### src/rtl/mem32_arbiter.sv
// Round-robin arbiter sharing the 32-bit mem32 request port between NUM_REQ clients.
// Optional build macro MEM32_ARB_PRIO0_EN gives client 0 fixed top priority.
module mem32_arbiter #(
  parameter int NUM_REQ = 4,
  parameter int ADDR_W  = 26
) (
  input  logic                      clock,
  input  logic                      reset_n,
  input  logic [NUM_REQ-1:0]        req_request,
  input  logic [NUM_REQ*ADDR_W-1:0] req_address,
  input  logic [NUM_REQ-1:0]        req_direction,
  input  logic [NUM_REQ*4-1:0]      req_byte_en,
  input  logic [NUM_REQ*32-1:0]     req_wdata,
  input  logic [NUM_REQ*5-1:0]      req_tag,
  output logic [NUM_REQ-1:0]        req_dack,
  output logic [NUM_REQ-1:0]        req_rack,
  output logic [4:0]                req_rack_tag,
  output logic [31:0]               req_rdata,
  output logic                      mem32_request,
  output logic [ADDR_W-1:0]         mem32_address,
  output logic                      mem32_direction,
  output logic [3:0]                mem32_byte_en,
  output logic [31:0]               mem32_wdata,
  output logic [7:0]                mem32_tag,
  input  logic [7:0]                mem32_dack_tag,
  input  logic [31:0]               mem32_rdata,
  input  logic                      mem32_rack,
  input  logic [7:0]                mem32_rack_tag
);

  typedef enum logic {IDLE, ISSUE} state_t;

  localparam logic [1:0] LAST_ID = 2'(NUM_REQ - 1);

  state_t              state_q, state_d;
  logic [1:0]          rrPtr_q, rrPtr_d;
  logic [1:0]          grant_q, grant_d;
  logic                request_q, request_d;
  logic [ADDR_W-1:0]   addr_q, addr_d;
  logic                dir_q, dir_d;
  logic [3:0]          be_q, be_d;
  logic [31:0]         wdata_q, wdata_d;
  logic [7:0]          tag_q, tag_d;

  logic [NUM_REQ-1:0]  eligible;
  logic [1:0]          cand;
  logic [1:0]          pick;
  logic                found;
  logic                tagHit;

  // Pick the first eligible client at or after rrPtr_q, wrapping at NUM_REQ.
  always_comb begin
    eligible = req_request;
    found    = 1'b0;
    pick     = '0;
    cand     = '0;
`ifdef MEM32_ARB_PRIO0_EN
    if (req_request[0]) begin
      found = 1'b1;
    end
    eligible[0] = 1'b0;
`endif
    for (int k = 0; k < NUM_REQ; k++) begin
      cand = 2'((int'(rrPtr_q) + k) % NUM_REQ);
      if (!found && eligible[cand]) begin
        found = 1'b1;
        pick  = cand;
      end
    end
  end

  assign tagHit = (mem32_dack_tag == tag_q);

  always_comb begin
    state_d   = state_q;
    rrPtr_d   = rrPtr_q;
    grant_d   = grant_q;
    request_d = request_q;
    addr_d    = addr_q;
    dir_d     = dir_q;
    be_d      = be_q;
    wdata_d   = wdata_q;
    tag_d     = tag_q;
    req_dack  = '0;
    unique case (state_q)
      IDLE: begin
        if (found) begin
          addr_d    = req_address[pick*ADDR_W +: ADDR_W];
          dir_d     = req_direction[pick];
          be_d      = req_byte_en[pick*4 +: 4];
          wdata_d   = req_wdata[pick*32 +: 32];
          tag_d     = {1'b1, pick, req_tag[pick*5 +: 5]};
          request_d = 1'b1;
          grant_d   = pick;
          state_d   = ISSUE;
        end
      end
      ISSUE: begin
        if (tagHit) begin
          // Accept is suppressed while reset is asserted: the request is being dropped.
          req_dack[grant_q] = reset_n;
          request_d         = 1'b0;
          state_d           = IDLE;
          rrPtr_d           = (grant_q == LAST_ID) ? 2'd0 : grant_q + 2'd1;
`ifdef MEM32_ARB_PRIO0_EN
          if (grant_q == 2'd0) begin
            rrPtr_d = rrPtr_q;
          end
`endif
        end
      end
      default: state_d = IDLE;
    endcase
  end

  always_ff @(posedge clock) begin
    if (!reset_n) begin
      state_q   <= IDLE;
      rrPtr_q   <= '0;
      grant_q   <= '0;
      request_q <= 1'b0;
      addr_q    <= '0;
      dir_q     <= 1'b0;
      be_q      <= '0;
      wdata_q   <= '0;
      tag_q     <= '0;
    end else begin
      state_q   <= state_d;
      rrPtr_q   <= rrPtr_d;
      grant_q   <= grant_d;
      request_q <= request_d;
      addr_q    <= addr_d;
      dir_q     <= dir_d;
      be_q      <= be_d;
      wdata_q   <= wdata_d;
      tag_q     <= tag_d;
    end
  end

  assign mem32_request   = request_q;
  assign mem32_address   = addr_q;
  assign mem32_direction = dir_q;
  assign mem32_byte_en   = be_q;
  assign mem32_wdata     = wdata_q;
  assign mem32_tag       = tag_q;

  // Read returns are routed purely from the returning tag; IDs past NUM_REQ match nothing.
  always_comb begin
    req_rack = '0;
    for (int j = 0; j < NUM_REQ; j++) begin
      req_rack[j] = mem32_rack & mem32_rack_tag[7] & (mem32_rack_tag[6:5] == 2'(j));
    end
  end

  assign req_rdata    = mem32_rdata;
  assign req_rack_tag = mem32_rack_tag[4:0];

endmodule

### config.mk
export PLATFORM = asap7
export DESIGN_NAME = mem32_arbiter
export DESIGN_NICKNAME = d
export VERILOG_FILES = /design/src/rtl/mem32_arbiter.sv
export SDC_FILE = /design/constraint.sdc
export NUM_CORES = 1
export LEC_CHECK = 0
export ABC_AREA = 1
export ABC_CLOCK_PERIOD_IN_PS = 460
export BUFFER_PORTS_ARGS = -buffer_cell BUFx2_ASAP7_75t_R
export CAP_MARGIN = 30
export CELL_PAD_IN_SITES_DETAIL_PLACEMENT = 0
export CELL_PAD_IN_SITES_GLOBAL_PLACEMENT = 1
export CORE_ASPECT_RATIO = 1.1
export CORE_UTILIZATION = 30
export CORNER = WC
export DETAILED_ROUTE_END_ITERATION = 16
export HOLD_SLACK_MARGIN = 3.0
export PLACE_DENSITY = 0.77
export SLEW_MARGIN = 20
export SYNTH_ARGS = -nofsm -noshare
export SYNTH_HDL_FRONTEND = slang
export SYNTH_SLANG_ARGS = --single-unit
### constraint.sdc
# times in ps, capacitances in fF
create_clock -name clock -period 460 [get_ports clock]
set_input_delay 69 -clock clock [delete_from_list [all_inputs] [get_ports clock]]
set_output_delay 69 -clock clock [all_outputs]
set_load 5 [all_outputs]
* Word level (Yosys, flattened, before mapping)
Index checks and enable logic that the tools add are counted.
Word-level totals: register bits after elaboration 77, input bits 327, word-level logic and storage cells 80, output and inout port bits 117
Operators by class: eq/ne operators 7, multiplexer cells 29, bitwise operators 7, $lt $le $gt $ge 7, $mul 2, shift-type cells 4, add/sub/neg operators 4, reductions and logical operators 11
Operators by type and width (number):
- variable part select 128 x 8 -> 32 bit | 1
- variable part select 104 x 8 -> 26 bit | 1
- variable part select 20 x 6 -> 5 bit | 1
- less-than comparator 2 x 3 -> 1 bit, second input constant | 6
- variable part select 16 x 5 -> 4 bit | 1
- 2-to-1 mux 1 bit | 14
- binary-select mux 1 bit (select 2 bit) | 5
- 2-to-1 mux 2 bit | 5
- == test 8 bit | 1
- 2-to-1 mux 4 bit | 2
- == test 2 bit, second input constant | 3
- multiplier 2 x 4 -> 6 bit, second input constant | 1
- AND reduction 2 bit | 3
- AND 1 bit | 5
- multiplier 2 x 3 -> 5 bit, second input constant | 1
- adder 2 x 1 -> 2 bit, second input constant | 2
- adder 2 bit, second input constant | 2
- AND 4 bit | 1
- logical AND 1 bit | 4
- case mux 1 bit (2 select lines) | 2
- logical NOT 1 bit | 3
- demux 1 bit (select 2 bit) | 1
- == test 2 x 1 -> 1 bit, second input constant | 1
- >= comparator 2 x 1 -> 1 bit, second input constant | 1
- 4 further kinds | 4

* Logic depth before layout (Yosys ltp)
Gate-level depths: netlist of run 1.
word-level depth 14, gate-level depth with buffers 14, gate-level depth less buffers 12

* Worst setup path before layout of run 1
OpenSTA, ideal clock, no wires.
kind register -> register, start register rrPtr_q[0], end register addr_q[16] (netlist: mem32_address[16]), path buffers 5, stages on the path, launching flop included 15, clock period less this slack 530.8 ps, setup slack -70.8 ps, library setup time 29.9 ps, data required time 430.1 ps, arrival 500.8 ps, path through DFFHQNx1 > BUFx6f > BUFx6f > NAND2x1 > OAI21x1 > NOR2x2 > NOR2x2 > NAND3x1 > OAI21x1 > BUFx3 > BUFx4f > BUFx3 > OAI21x1 > OAI22x1 > AOI21x1
Between the ends: cells in the longest elaborated chain, start to end 14, elaborated cells on any way between the ends 28, those cells by class add/sub: 3; mul: 1; shift: 1; mux: 16; reduce/logical: 7
RTL lines:
- start: declaration | RTL line 36 | logic [1:0] rrPtr_q, rrPtr_d;
- start signal: assignment | RTL line 129 | rrPtr_q <= rrPtr_d;
- branches (longest 14 deep; another with multiplier 2 x 4 -> 6 bit)
- end signal: assignment | RTL line 132 | addr_q <= addr_d;
- end: declaration | RTL line 39 | logic [ADDR_W-1:0] addr_q, addr_d;
Parallel ways; which one is timed is not known. The select of a mux whose other input is x is not followed. A chain may end at the register's enable or synchronous reset.

* Worst setup path after layout of run 1
start register rrPtr_q[0], end register tag_q[0] (netlist: mem32_tag[0])
Between the ends: cells in the longest elaborated chain, start to end 14, elaborated cells on any way between the ends 28, those cells by class add/sub: 3; mul: 1; shift: 1; mux: 16; reduce/logical: 7
RTL lines:
- branches (longest 14 deep; another with multiplier 2 x 3 -> 5 bit)
- end signal: assignment | RTL line 136 | tag_q <= tag_d;
- end: declaration | RTL line 43 | logic [7:0] tag_q, tag_d;
Parallel ways; which one is timed is not known. The select of a mux whose other input is x is not followed.

==> impl_metrics.env, run 1 <==
export IMPL_clock_sink_count=75
export IMPL_gp_congestion=0.569
export IMPL_ctsLongestPathBuffers=2
export IMPL_die_area_um2=436
export IMPL_finalSetupViolCount=75
export IMPL_finalNonFillerCells=1694
export IMPL_drt_pre_antenna_iters=4
export IMPL_cp_capture_type="flip-flop"
export IMPL_path_max_fanout=8
export IMPL_ir_drop_uv=1530
export IMPL_clkLatencyLatePin_ps=95
export IMPL_critPathArrivalTime_ps=646
export IMPL_grt_ovfl_total=0
export IMPL_hold_path_startpoint="reset_n"
export IMPL_detail_route_vias_per_cell=6.23
export IMPL_min_path_cells=2
export IMPL_cap_violations=0
export IMPL_post_route_cells_drive_above_1_share=0.440
export IMPL_initial_core_util=0.303
export IMPL_final_min_clock_period_ps=572
export IMPL_r2r_setup_slack_ps=-112
export IMPL_syn_nets=1386
export IMPL_port_buffer_count=369
export IMPL_drt_iter0_markers=70
export IMPL_maxSlewHeadroom=0.300
export IMPL_violations="setup timing"
export IMPL_area_delta_synth_final_pct=53.4
export IMPL_track_usage=0.0968
export IMPL_grt_start_max_net_pins=37
export IMPL_vias_in_the_first_global_route=10433
export IMPL_place_detailed_instances=1557
export IMPL_final_setup_worst_slack_ps=-112
export IMPL_ys_ff_latch=75
export IMPL_detailedPlacementHpwl_mm=2.74
export IMPL_route_vias_total=10553
export IMPL_pre_cts_ws_ps=-57.6
export IMPL_worstReg2RegStart="rrPtr_q[0]$_SDFFE_PN0P_"
export IMPL_synth_cell_type_count=25
export IMPL_avgRoutedWirePerCell_um=2.14
export IMPL_r2r_end="mem32_tag[0]$_SDFFE_PN0P_"
export IMPL_p_leak_uw=2.21
export IMPL_crit_path_top_delay_cell="DFFHQNx1_ASAP7_75t_R"
export IMPL_worst_slew_pin_slew_ps=224
export IMPL_grt_pass1_wl_mm=5.36
export IMPL_cts_max_level=3
export IMPL_grt_m4_usage=0.0561
export IMPL_floorplan_die_width_um=20.0
export IMPL_clkTransAtPathRegs_ps=39
export IMPL_synth_yosys_seq_area_share=0.204
export IMPL_final_max_slew_violation_count=0
export IMPL_crit_type="reg2reg"
export IMPL_antenna_diode_count=0
export IMPL_path_cells="BUFx6f > BUFx12f > AND2x4 > NOR2x1 > NAND2x1 > NOR2x2 > BUFx6f > BUFx6f > NAND2x2 > NOR2x1 > NOR2x2 > NOR2x2 > BUFx12f > OAI21x1 > AOI21x1 > NOR2x1"
export IMPL_powerDensity_nw_per_um2=3920
export IMPL_postSynth_asyncResetShare=0
export IMPL_fin_total_pwr_uw=643
export IMPL_netlist_area_um2=107
export IMPL_syn_area_per_cell_um2=0.101
export IMPL_yosys_most_used_dff="DFFHQNx1_ASAP7_75t_R"
export IMPL_drc_errors_left=0
export IMPL_number_of_nets_in_the_final_layout=1871
export IMPL_status="complete, but fails checks"
export IMPL_achievable_frequency_mhz=1750
export IMPL_worst_clock_skew_ps=6.98
export IMPL_rows=73
export IMPL_grt_use_m2=0.202
export IMPL_grt_busiest_layer="M2"
export IMPL_worstSetupStartpointType="flip-flop"
export IMPL_grt_use_m3=0.183
export IMPL_setup_tns_ps=-7298
export IMPL_core_area_um2=353
export IMPL_postRouteWirelength_mm=3.62
export IMPL_ant_nets=0
export IMPL_netlist_instances=1059
export IMPL_die_height_um=21.8
export IMPL_cts_root_buf="BUFx4_ASAP7_75t_R"
export IMPL_io_pins=444
export IMPL_cts_tree="done"
export IMPL_worst_min_delay_path_category="in2reg"
export IMPL_rsz_0062_raised_after_global_routing="yes"
export IMPL_post_route_period_util=1.24
export IMPL_r2r_cells=16
export IMPL_final_hold_violations=0
export IMPL_max_stage_delay_ps=93
export IMPL_synth_yosys_warnings=1
export IMPL_worst_hold_path_endpoint="mem32_tag[7]$_SDFFE_PN0P_"
export IMPL_cp_data_required_time_ps=534
export IMPL_cts_buf_count=9
## synthesized netlist by cell type, types with 5 or more instances
library cell          instances  area share
AND2x2_ASAP7_75t_R           45       0.037
AND3x1_ASAP7_75t_R            7      0.0057
AO21x1_ASAP7_75t_R           71       0.058
AOI21x1_ASAP7_75t_R         138        0.15
BUFx2_ASAP7_75t_R            85       0.058
BUFx3_ASAP7_75t_R            18       0.015
DFFHQNx1_ASAP7_75t_R         75        0.20
INVx1_ASAP7_75t_R           292        0.12
NAND2x1_ASAP7_75t_R          17       0.014
NOR2x1_ASAP7_75t_R           57       0.047
NOR2x2_ASAP7_75t_R            6      0.0082
OAI21x1_ASAP7_75t_R         185        0.20
OAI22x1_ASAP7_75t_R          34       0.046
OR4x1_ASAP7_75t_R             5      0.0048
## cell type report
class	count	area, um^2
well taps	146	4.26
repair buffers	583	58.2
fillers	1845	189
clock buffers	15	1.85
flip-flops and latches	75	21.9
multi-input cells	582	64.9
inverters	293	13.0
## critical path: cells and delay by family (launching register included)
kind	cells	cell delay [ps]
AO/OA/AOI/OAI	2	38
buffers and inverters	5	173
AND/OR/NAND/NOR	9	234
flip-flops	1	93
## sequential cells by signal, indices dropped and copies added, names as in the netlist
register,cells
grant_q,1
rrPtr_q,2
mem32_byte_en,4
state_q,1
mem32_address,26
mem32_tag,7
mem32_wdata,32
mem32_direction,1
mem32_request,1
## power by group
group	total (uW)	internal (uW)	switching [uW]
registers	183	175	7.37
logic	346	165	178
clock network	114	57.1	57.1
total	643	398	243
## cells by family after synthesis
| group | share of synthesized area |
|---|---|
| simple gates | 0.125 |
| flops | 0.204 |
| xor+xnor | 0.0105 |
| buf+inv | 0.200 |
| compound gates | 0.460 |
## cells in the final DEF (no fill, tap or decap)
cell type,netlist,routed
AO21x2_ASAP7_75t_R,0,1
INVx4_ASAP7_75t_R,0,1
AND2x4_ASAP7_75t_R,0,1
OR4x2_ASAP7_75t_R,0,1
NAND3x2_ASAP7_75t_R,0,2
NAND2x2_ASAP7_75t_R,1,8
DFFHQNx1_ASAP7_75t_R,75,75
BUFx2_ASAP7_75t_R,85,445
BUFx24_ASAP7_75t_R,0,1
AO21x1_ASAP7_75t_R,71,70
BUFx4f_ASAP7_75t_R,3,10
INVx8_ASAP7_75t_R,0,1
OAI21x1_ASAP7_75t_R,185,185
NAND3x1_ASAP7_75t_R,3,1
XNOR2x2_ASAP7_75t_R,4,4
BUFx6f_ASAP7_75t_R,3,48
OR5x1_ASAP7_75t_R,2,2
BUFx4_ASAP7_75t_R,0,11
AOI211x1_ASAP7_75t_R,1,1
NOR2x2_ASAP7_75t_R,6,13
INVx1_ASAP7_75t_R,292,289
INVx2_ASAP7_75t_R,0,2
AND3x1_ASAP7_75t_R,7,7
OAI22x1_ASAP7_75t_R,34,34
BUFx12f_ASAP7_75t_R,0,61
OR3x1_ASAP7_75t_R,1,1
NOR2x1_ASAP7_75t_R,57,50
AOI21x1_ASAP7_75t_R,138,138
AND2x2_ASAP7_75t_R,45,44
XOR2x2_ASAP7_75t_R,3,3
BUFx3_ASAP7_75t_R,18,22
NAND2x1_ASAP7_75t_R,17,10
OR4x1_ASAP7_75t_R,5,4
OA21x2_ASAP7_75t_R,2,2
## worst max-delay path by stage
stage	startpoint	to	slack, ps	cells past startpoint
final	rrPtr_q[0]$_SDFFE_PN0P_	mem32_tag[0]$_SDFFE_PN0P_	-112	16
after global routing	rrPtr_q[0]$_SDFFE_PN0P_	mem32_address[15]$_SDFFE_PN0P_	-136	16
after CTS	mem32_tag[7]$_SDFFE_PN0P_	req_dack[2]	-124	8
after detailed placement	rrPtr_q[0]$_SDFFE_PN0P_	mem32_address[10]$_SDFFE_PN0P_	-58	11
after global placement	rrPtr_q[0]$_SDFFE_PN0P_	mem32_address[19]$_SDFFE_PN0P_	-54	12
after floorplan	rrPtr_q[0]$_SDFFE_PN0P_	mem32_address[25]$_SDFFE_PN0P_	-59	14
## repair_timing
item,CTS,global route
gates cloned,21,14
pin swaps,22,65
setup endpoints to repair,75,75
endpoints found under the hold margin,35,0
setup buffers,35,30
hold buffers,35,0
resized for setup,177,90
## stage by stage
stage | cell area [um^2] | utilization | hold WS, ps
final | 164 | 0.464 | 17.7
after global routing | 164 | 0.464 | 9.81
after CTS | 156 | 0.443 | 12.7
after detailed placement | 140 | 0.395 | 79.6
after global placement | 140 | 0.395 | 79.3
after floorplan | 108 | - | 75.7
## layer usage
metal	vias to the layer above	routed length (um)
M1	4238	-
M2	5357	1310
M3	709	1620
M4	237	485
M5	12	194
M6	0	2
M7	-	0
No activity file was read; power rests on OpenSTA's default activity.
==> run 2, diff against run 1 <==
Settings changed: CORE_ASPECT_RATIO 1.1 to 1.5.
==> impl_metrics.env, run 2 (synthesis gave the netlist of run 1 again) <==
export IMPL_post_route_cells_drive_above_1_share=0.406
export IMPL_finalSetupViolCount=76
export IMPL_port_buffer_count=369
export IMPL_final_setup_worst_slack_ps=-83.1
export IMPL_route_vias_total=9971
export IMPL_r2r_cells=12
export IMPL_cap_violations=0
export IMPL_cts_tree="done"
export IMPL_crit_type="reg2out"
export IMPL_achievable_frequency_mhz=1840
export IMPL_vias_in_the_first_global_route=10209
export IMPL_maxSlewHeadroom=0.411
export IMPL_antenna_diode_count=0
export IMPL_hold_path_startpoint="req_wdata[119]"
export IMPL_worstReg2RegStart="rrPtr_q[0]$_SDFFE_PN0P_"
export IMPL_number_of_nets_in_the_final_layout=1790
export IMPL_worst_clock_skew_ps=5.23
export IMPL_powerDensity_nw_per_um2=4220
export IMPL_gp_congestion=0.561
export IMPL_ctsLongestPathBuffers=2
export IMPL_floorplan_die_width_um=17.4
export IMPL_worstSetupStartpointType="flip-flop"
export IMPL_path_max_fanout=3
export IMPL_cts_max_level=3
export IMPL_ir_drop_uv=1360
export IMPL_drt_pre_antenna_iters=2
export IMPL_cp_data_required_time_ps=391
export IMPL_postRouteWirelength_mm=3.50
export IMPL_cts_root_buf="BUFx8_ASAP7_75t_R"
export IMPL_final_hold_violations=0
export IMPL_area_delta_synth_final_pct=44.2
export IMPL_cts_buf_count=9
export IMPL_n_fill_cell=1941
export IMPL_worst_min_delay_path_category="in2reg"
export IMPL_grt_start_max_net_pins=31
export IMPL_rows=85
export IMPL_clkLatencyLatePin_ps=80
export IMPL_fin_total_pwr_uw=651
export IMPL_pre_cts_ws_ps=-69.4
export IMPL_die_height_um=25.1
export IMPL_status="complete, but fails checks"
export IMPL_drc_errors_left=0
export IMPL_worst_hold_path_endpoint="mem32_wdata[23]$_SDFFE_PN0P_"
export IMPL_r2r_end="mem32_address[14]$_SDFFE_PN0P_"
export IMPL_final_min_clock_period_ps=543
export IMPL_hold_worst_slack_ps=18.2
export IMPL_io_pins=444
export IMPL_place_detailed_instances=1575
export IMPL_cts_hold_buffers_added=0
export IMPL_avgRoutedWirePerCell_um=2.14
export IMPL_grt_ovfl_total=0
export IMPL_mostFrequentLayoutCells="BUFx2_ASAP7_75t_R, INVx1_ASAP7_75t_R, OAI21x1_ASAP7_75t_R"
export IMPL_p_leak_uw=1.97
export IMPL_detailedPlacementHpwl_mm=2.71
export IMPL_final_max_slew_violation_count=0
export IMPL_clock_sink_count=75
export IMPL_core_area_um2=353
export IMPL_die_area_um2=438
export IMPL_rsz_0062_raised_after_global_routing="yes"
export IMPL_finalNonFillerCells=1638
export IMPL_critPathArrivalTime_ps=474
export IMPL_mostFrequentLayoutCell="BUFx2_ASAP7_75t_R"
export IMPL_cp_capture_type="primary output"
export IMPL_r2r_setup_slack_ps=-79
export IMPL_initial_core_util=0.303
export IMPL_post_route_period_util=1.18
export IMPL_worst_slew_pin_slew_ps=189
export IMPL_min_path_cells=3
export IMPL_track_usage=0.0969
export IMPL_clkTransAtPathRegs_ps=27
export IMPL_largest_reg_flops=32
export IMPL_detail_route_vias_per_cell=6.09
export IMPL_drt_iter0_markers=71
export IMPL_ant_nets=0
export IMPL_grt_pass1_wl_mm=5.32
export IMPL_violations="setup timing"
-- run 2: changes by cell type in the layout (fill, tap and decap cells not counted), sizes merged --
| cell | before | now |
|---|---|---|
| BUF | 598 | 515 |
| INV | 293 | 296 |
-- run 2: report_power, final --
part / switching [uW] / internal [uW]
clock network: 61.3 / 87.9
logic: 171 / 144
registers: 7.86 / 176
-- run 2: timing repair --
item | CTS | global route
setup endpoints to repair | 74 | 77
cloned | 22 | 4
resized for setup | 141 | 30
setup buffers | 16 | 7
pin swaps | 30 | 15
-- run 2: metrics by stage --
step	utilization	TNS [ps]	cell area, um^2
6_report	0.437	-5015	154
5_1_grt	0.437	-6441	154
4_1_cts	0.430	-4909	152
3_5_place_dp	0.395	-4266	139
3_3_place_gp	0.395	-3877	139
2_1_floorplan	-	-3558	108
-- run 2: worst max-delay path by stage --
stage                                    startpoint                             end  cells past startpoint  slack [ps]
after global routing      mem32_tag[7]$_SDFFE_PN0P_                     req_dack[0]                      8        -102
final                     mem32_tag[7]$_SDFFE_PN0P_                     req_dack[0]                      8         -83
after floorplan             rrPtr_q[0]$_SDFFE_PN0P_  mem32_address[25]$_SDFFE_PN0P_                     14         -59
after detailed placement    rrPtr_q[0]$_SDFFE_PN0P_         grant_q[0]$_SDFFE_PN0P_                     11         -69
after global placement      rrPtr_q[0]$_SDFFE_PN0P_         grant_q[0]$_SDFFE_PN0P_                     11         -62
after CTS                 mem32_tag[7]$_SDFFE_PN0P_                     req_dack[0]                      8         -95
-- run 2: routing by layer --
layer	GRT usage	routed length [um]	up-vias
M4	0.0474	404	213
M6	0.000291	0	0
M3	0.200	1710	600
M7	0	0	-
M1	-	-	4079
M5	0.0355	178	6
M2	0.189	1210	5073
-- run 2: cell type report --
type	instances	area, um^2	area share
multi-input combinational	582	64.6	0.419
timing repair buffer	502	47.1	0.305
sequential	75	21.9	0.142
inverter	293	13.0	0.0842
tap	170	4.96	0.0321
clock buffer	13	2.49	0.0162
clock inverter	3	0.292	0.00189
-- run 2: worst max-delay path: stages (launching register included) --
cell and delay (ps):
DFFHQNx1_ASAP7_75t_R 91, INVx2_ASAP7_75t_R 19, NAND2x1_ASAP7_75t_R 17, INVx1_ASAP7_75t_R 16, OR3x1_ASAP7_75t_R 42, OR4x1_ASAP7_75t_R 66
OR4x2_ASAP7_75t_R 88, NOR2x2_ASAP7_75t_R 22, BUFx6f_ASAP7_75t_R 31
==> run 3, diff against run 2 <==
Settings changed: ABC_CLOCK_PERIOD_IN_PS 460 to 626, CORE_UTILIZATION 30 to 35, PLACE_DENSITY 0.77 to not set, PLACE_DENSITY_LB_ADDON set to 0.15.
Clock period 460 ps to 626 ps, I/O delays scaled along.
==> impl_metrics.env, run 3 (synthesis gave the netlist of run 1 again) <==
export IMPL_rsz_0062_raised_after_global_routing="no"
export IMPL_final_hold_violations=0
export IMPL_grt_ovfl_total=0
export IMPL_clock_sink_count=75
export IMPL_dpl_instance_area_um2=133
export IMPL_final_max_slew_violation_count=0
export IMPL_worstSetupStartpointType="flip-flop"
export IMPL_cts_root_buf="BUFx8_ASAP7_75t_R"
export IMPL_place_detailed_instances=1507
export IMPL_drt_pre_antenna_iters=4
export IMPL_detail_route_vias_per_cell=6.16
export IMPL_n_fill_cell=1833
export IMPL_maxSlewHeadroom=0.276
export IMPL_number_of_buffer_and_inverter_stages_on_the_critical_path=5
export IMPL_largest_reg_flops=32
export IMPL_grt_busiest_layer="M2"
export IMPL_avgRoutedWirePerCell_um=2.07
export IMPL_post_route_period_util=0.971
export IMPL_area_delta_synth_final_pct=27.4
export IMPL_hold_worst_slack_ps=44.7
export IMPL_crit_type="reg2reg"
export IMPL_worst_path_dominant_cell_family="buffers and inverters"
export IMPL_vias_in_the_first_global_route=9458
export IMPL_ir_drop_uv=1080
export IMPL_postRouteWirelength_mm=3.15
export IMPL_ant_nets=0
export IMPL_mostFrequentLayoutCells="BUFx2_ASAP7_75t_R, INVx1_ASAP7_75t_R, OAI21x1_ASAP7_75t_R"
export IMPL_grt_start_max_net_pins=57
export IMPL_powerDensity_nw_per_um2=3150
export IMPL_finalNonFillerCells=1526
export IMPL_initial_core_util=0.353
export IMPL_port_buffer_count=369
export IMPL_clkTransAtPathRegs_ps=24
export IMPL_die_height_um=23.4
export IMPL_rows=79
export IMPL_core_area_um2=303
export IMPL_cts_max_level=3
export IMPL_io_pins=444
export IMPL_die_area_um2=381
export IMPL_path_max_fanout=17
export IMPL_finalSetupViolCount=0
export IMPL_setup_tns_ps=0
export IMPL_critPathArrivalTime_ps=664
export IMPL_final_standard_cell_utilization_of_the_core=0.450
export IMPL_post_route_cells_drive_above_1_share=0.353
export IMPL_ctsLongestPathBuffers=2
export IMPL_post_route_cell_area_um2=136
export IMPL_p_leak_uw=1.53
export IMPL_drt_iter0_markers=87
export IMPL_max_stage_delay_ps=81
export IMPL_grt_use_m2=0.200
export IMPL_grt_pass1_wl_mm=4.88
export IMPL_clkLatencyLatePin_ps=80
export IMPL_detailedPlacementHpwl_mm=2.56
export IMPL_antenna_diode_count=0
export IMPL_cp_capture_type="flip-flop"
export IMPL_crit_path_top_delay_cell="DFFHQNx1_ASAP7_75t_R"
export IMPL_cts_hold_buffers_added=0
export IMPL_cts_tree="done"
export IMPL_track_usage=0.102
export IMPL_status="finished clean"
export IMPL_path_cells="BUFx6f > INVx3 > NAND2x1 > NAND2x1 > NOR2x2 > NOR2x2 > NAND2x1 > NOR2x1 > NOR2x2 > BUFx4f > BUFx12f > BUFx12 > OAI21x1 > OAI22x1 > AOI21x1"
export IMPL_cap_violations=0
export IMPL_cp_data_required_time_ps=683
export IMPL_drc_errors_left=0
export IMPL_grt_m4_usage=0.0614
export IMPL_mostFrequentLayoutCell="BUFx2_ASAP7_75t_R"
export IMPL_final_min_clock_period_ps=608
export IMPL_worst_slew_pin_slew_ps=232
export IMPL_worst_clock_skew_ps=4.11
export IMPL_route_vias_total=9399
export IMPL_grt_use_m3=0.184
export IMPL_worst_min_delay_path_category="in2reg"
export IMPL_cts_buf_count=9
export IMPL_floorplan_die_width_um=16.3
export IMPL_achievable_frequency_mhz=1650
export IMPL_number_of_nets_in_the_final_layout=1690
export IMPL_gp_congestion=0.557
run 3: through the flow:
| step | power [uW] | setup WS (ps) |
|---|---|---|
| floorplan | 290 | 95.2 |
| global placement | 336 | 37.6 |
| detailed placement | 336 | 36.5 |
| CTS | 434 | 14.6 |
| global route | 448 | 2.36 |
| finish | 430 | 18.5 |
run 3: layer usage:
metal | vias up | routed length [um]
M7 | - | 0
M6 | 0 | 0
M5 | 8 | 270
M4 | 243 | 453
M3 | 597 | 1360
M2 | 4672 | 1070
M1 | 3879 | -
run 3: final cells by class:
type	count	area, um^2	area share
clock buffers	16	2.43	0.0179
inverters	293	12.9	0.0946
multi-input cells	582	63.7	0.468
flip-flops and latches	75	21.9	0.161
well taps	158	4.61	0.0338
repair buffers	402	30.7	0.225
run 3: worst min-delay path, delay by kind of cell:
kind / cells / cell delay (ps)
AO/OA/AOI/OAI: 1 / 15
AND/OR/NAND/NOR: 1 / 12
buffers and inverters: 1 / 24
run 3: final timing paths:
kind,start,endpoint,slack (ps),cells past startpoint
max,rrPtr_q[0]$_SDFFE_PN0P_,mem32_tag[3]$_SDFFE_PN0P_,18,15
min,req_wdata[104],mem32_wdata[8]$_SDFFE_PN0P_,45,3
max reg2reg,rrPtr_q[0]$_SDFFE_PN0P_,mem32_tag[3]$_SDFFE_PN0P_,18,15
min reg2reg,mem32_request$_SDFFE_PN0P_,mem32_request$_SDFFE_PN0P_,83,1
run 3: power by group:
part / switching [uW] / leakage (uW) / internal (uW)
registers: 5.90 / 0.215 / 130
logic: 115 / 1.27 / 78.8
clock network: 42.0 / 0.0448 / 56.7
total: 163 / 1.53 / 265
run 3: repair_timing:
item / 4_1_cts / 5_1_grt
setup buffers: 0 / 1
gates resized for setup: 0 / 1
setup endpoints to repair: 0 / 12
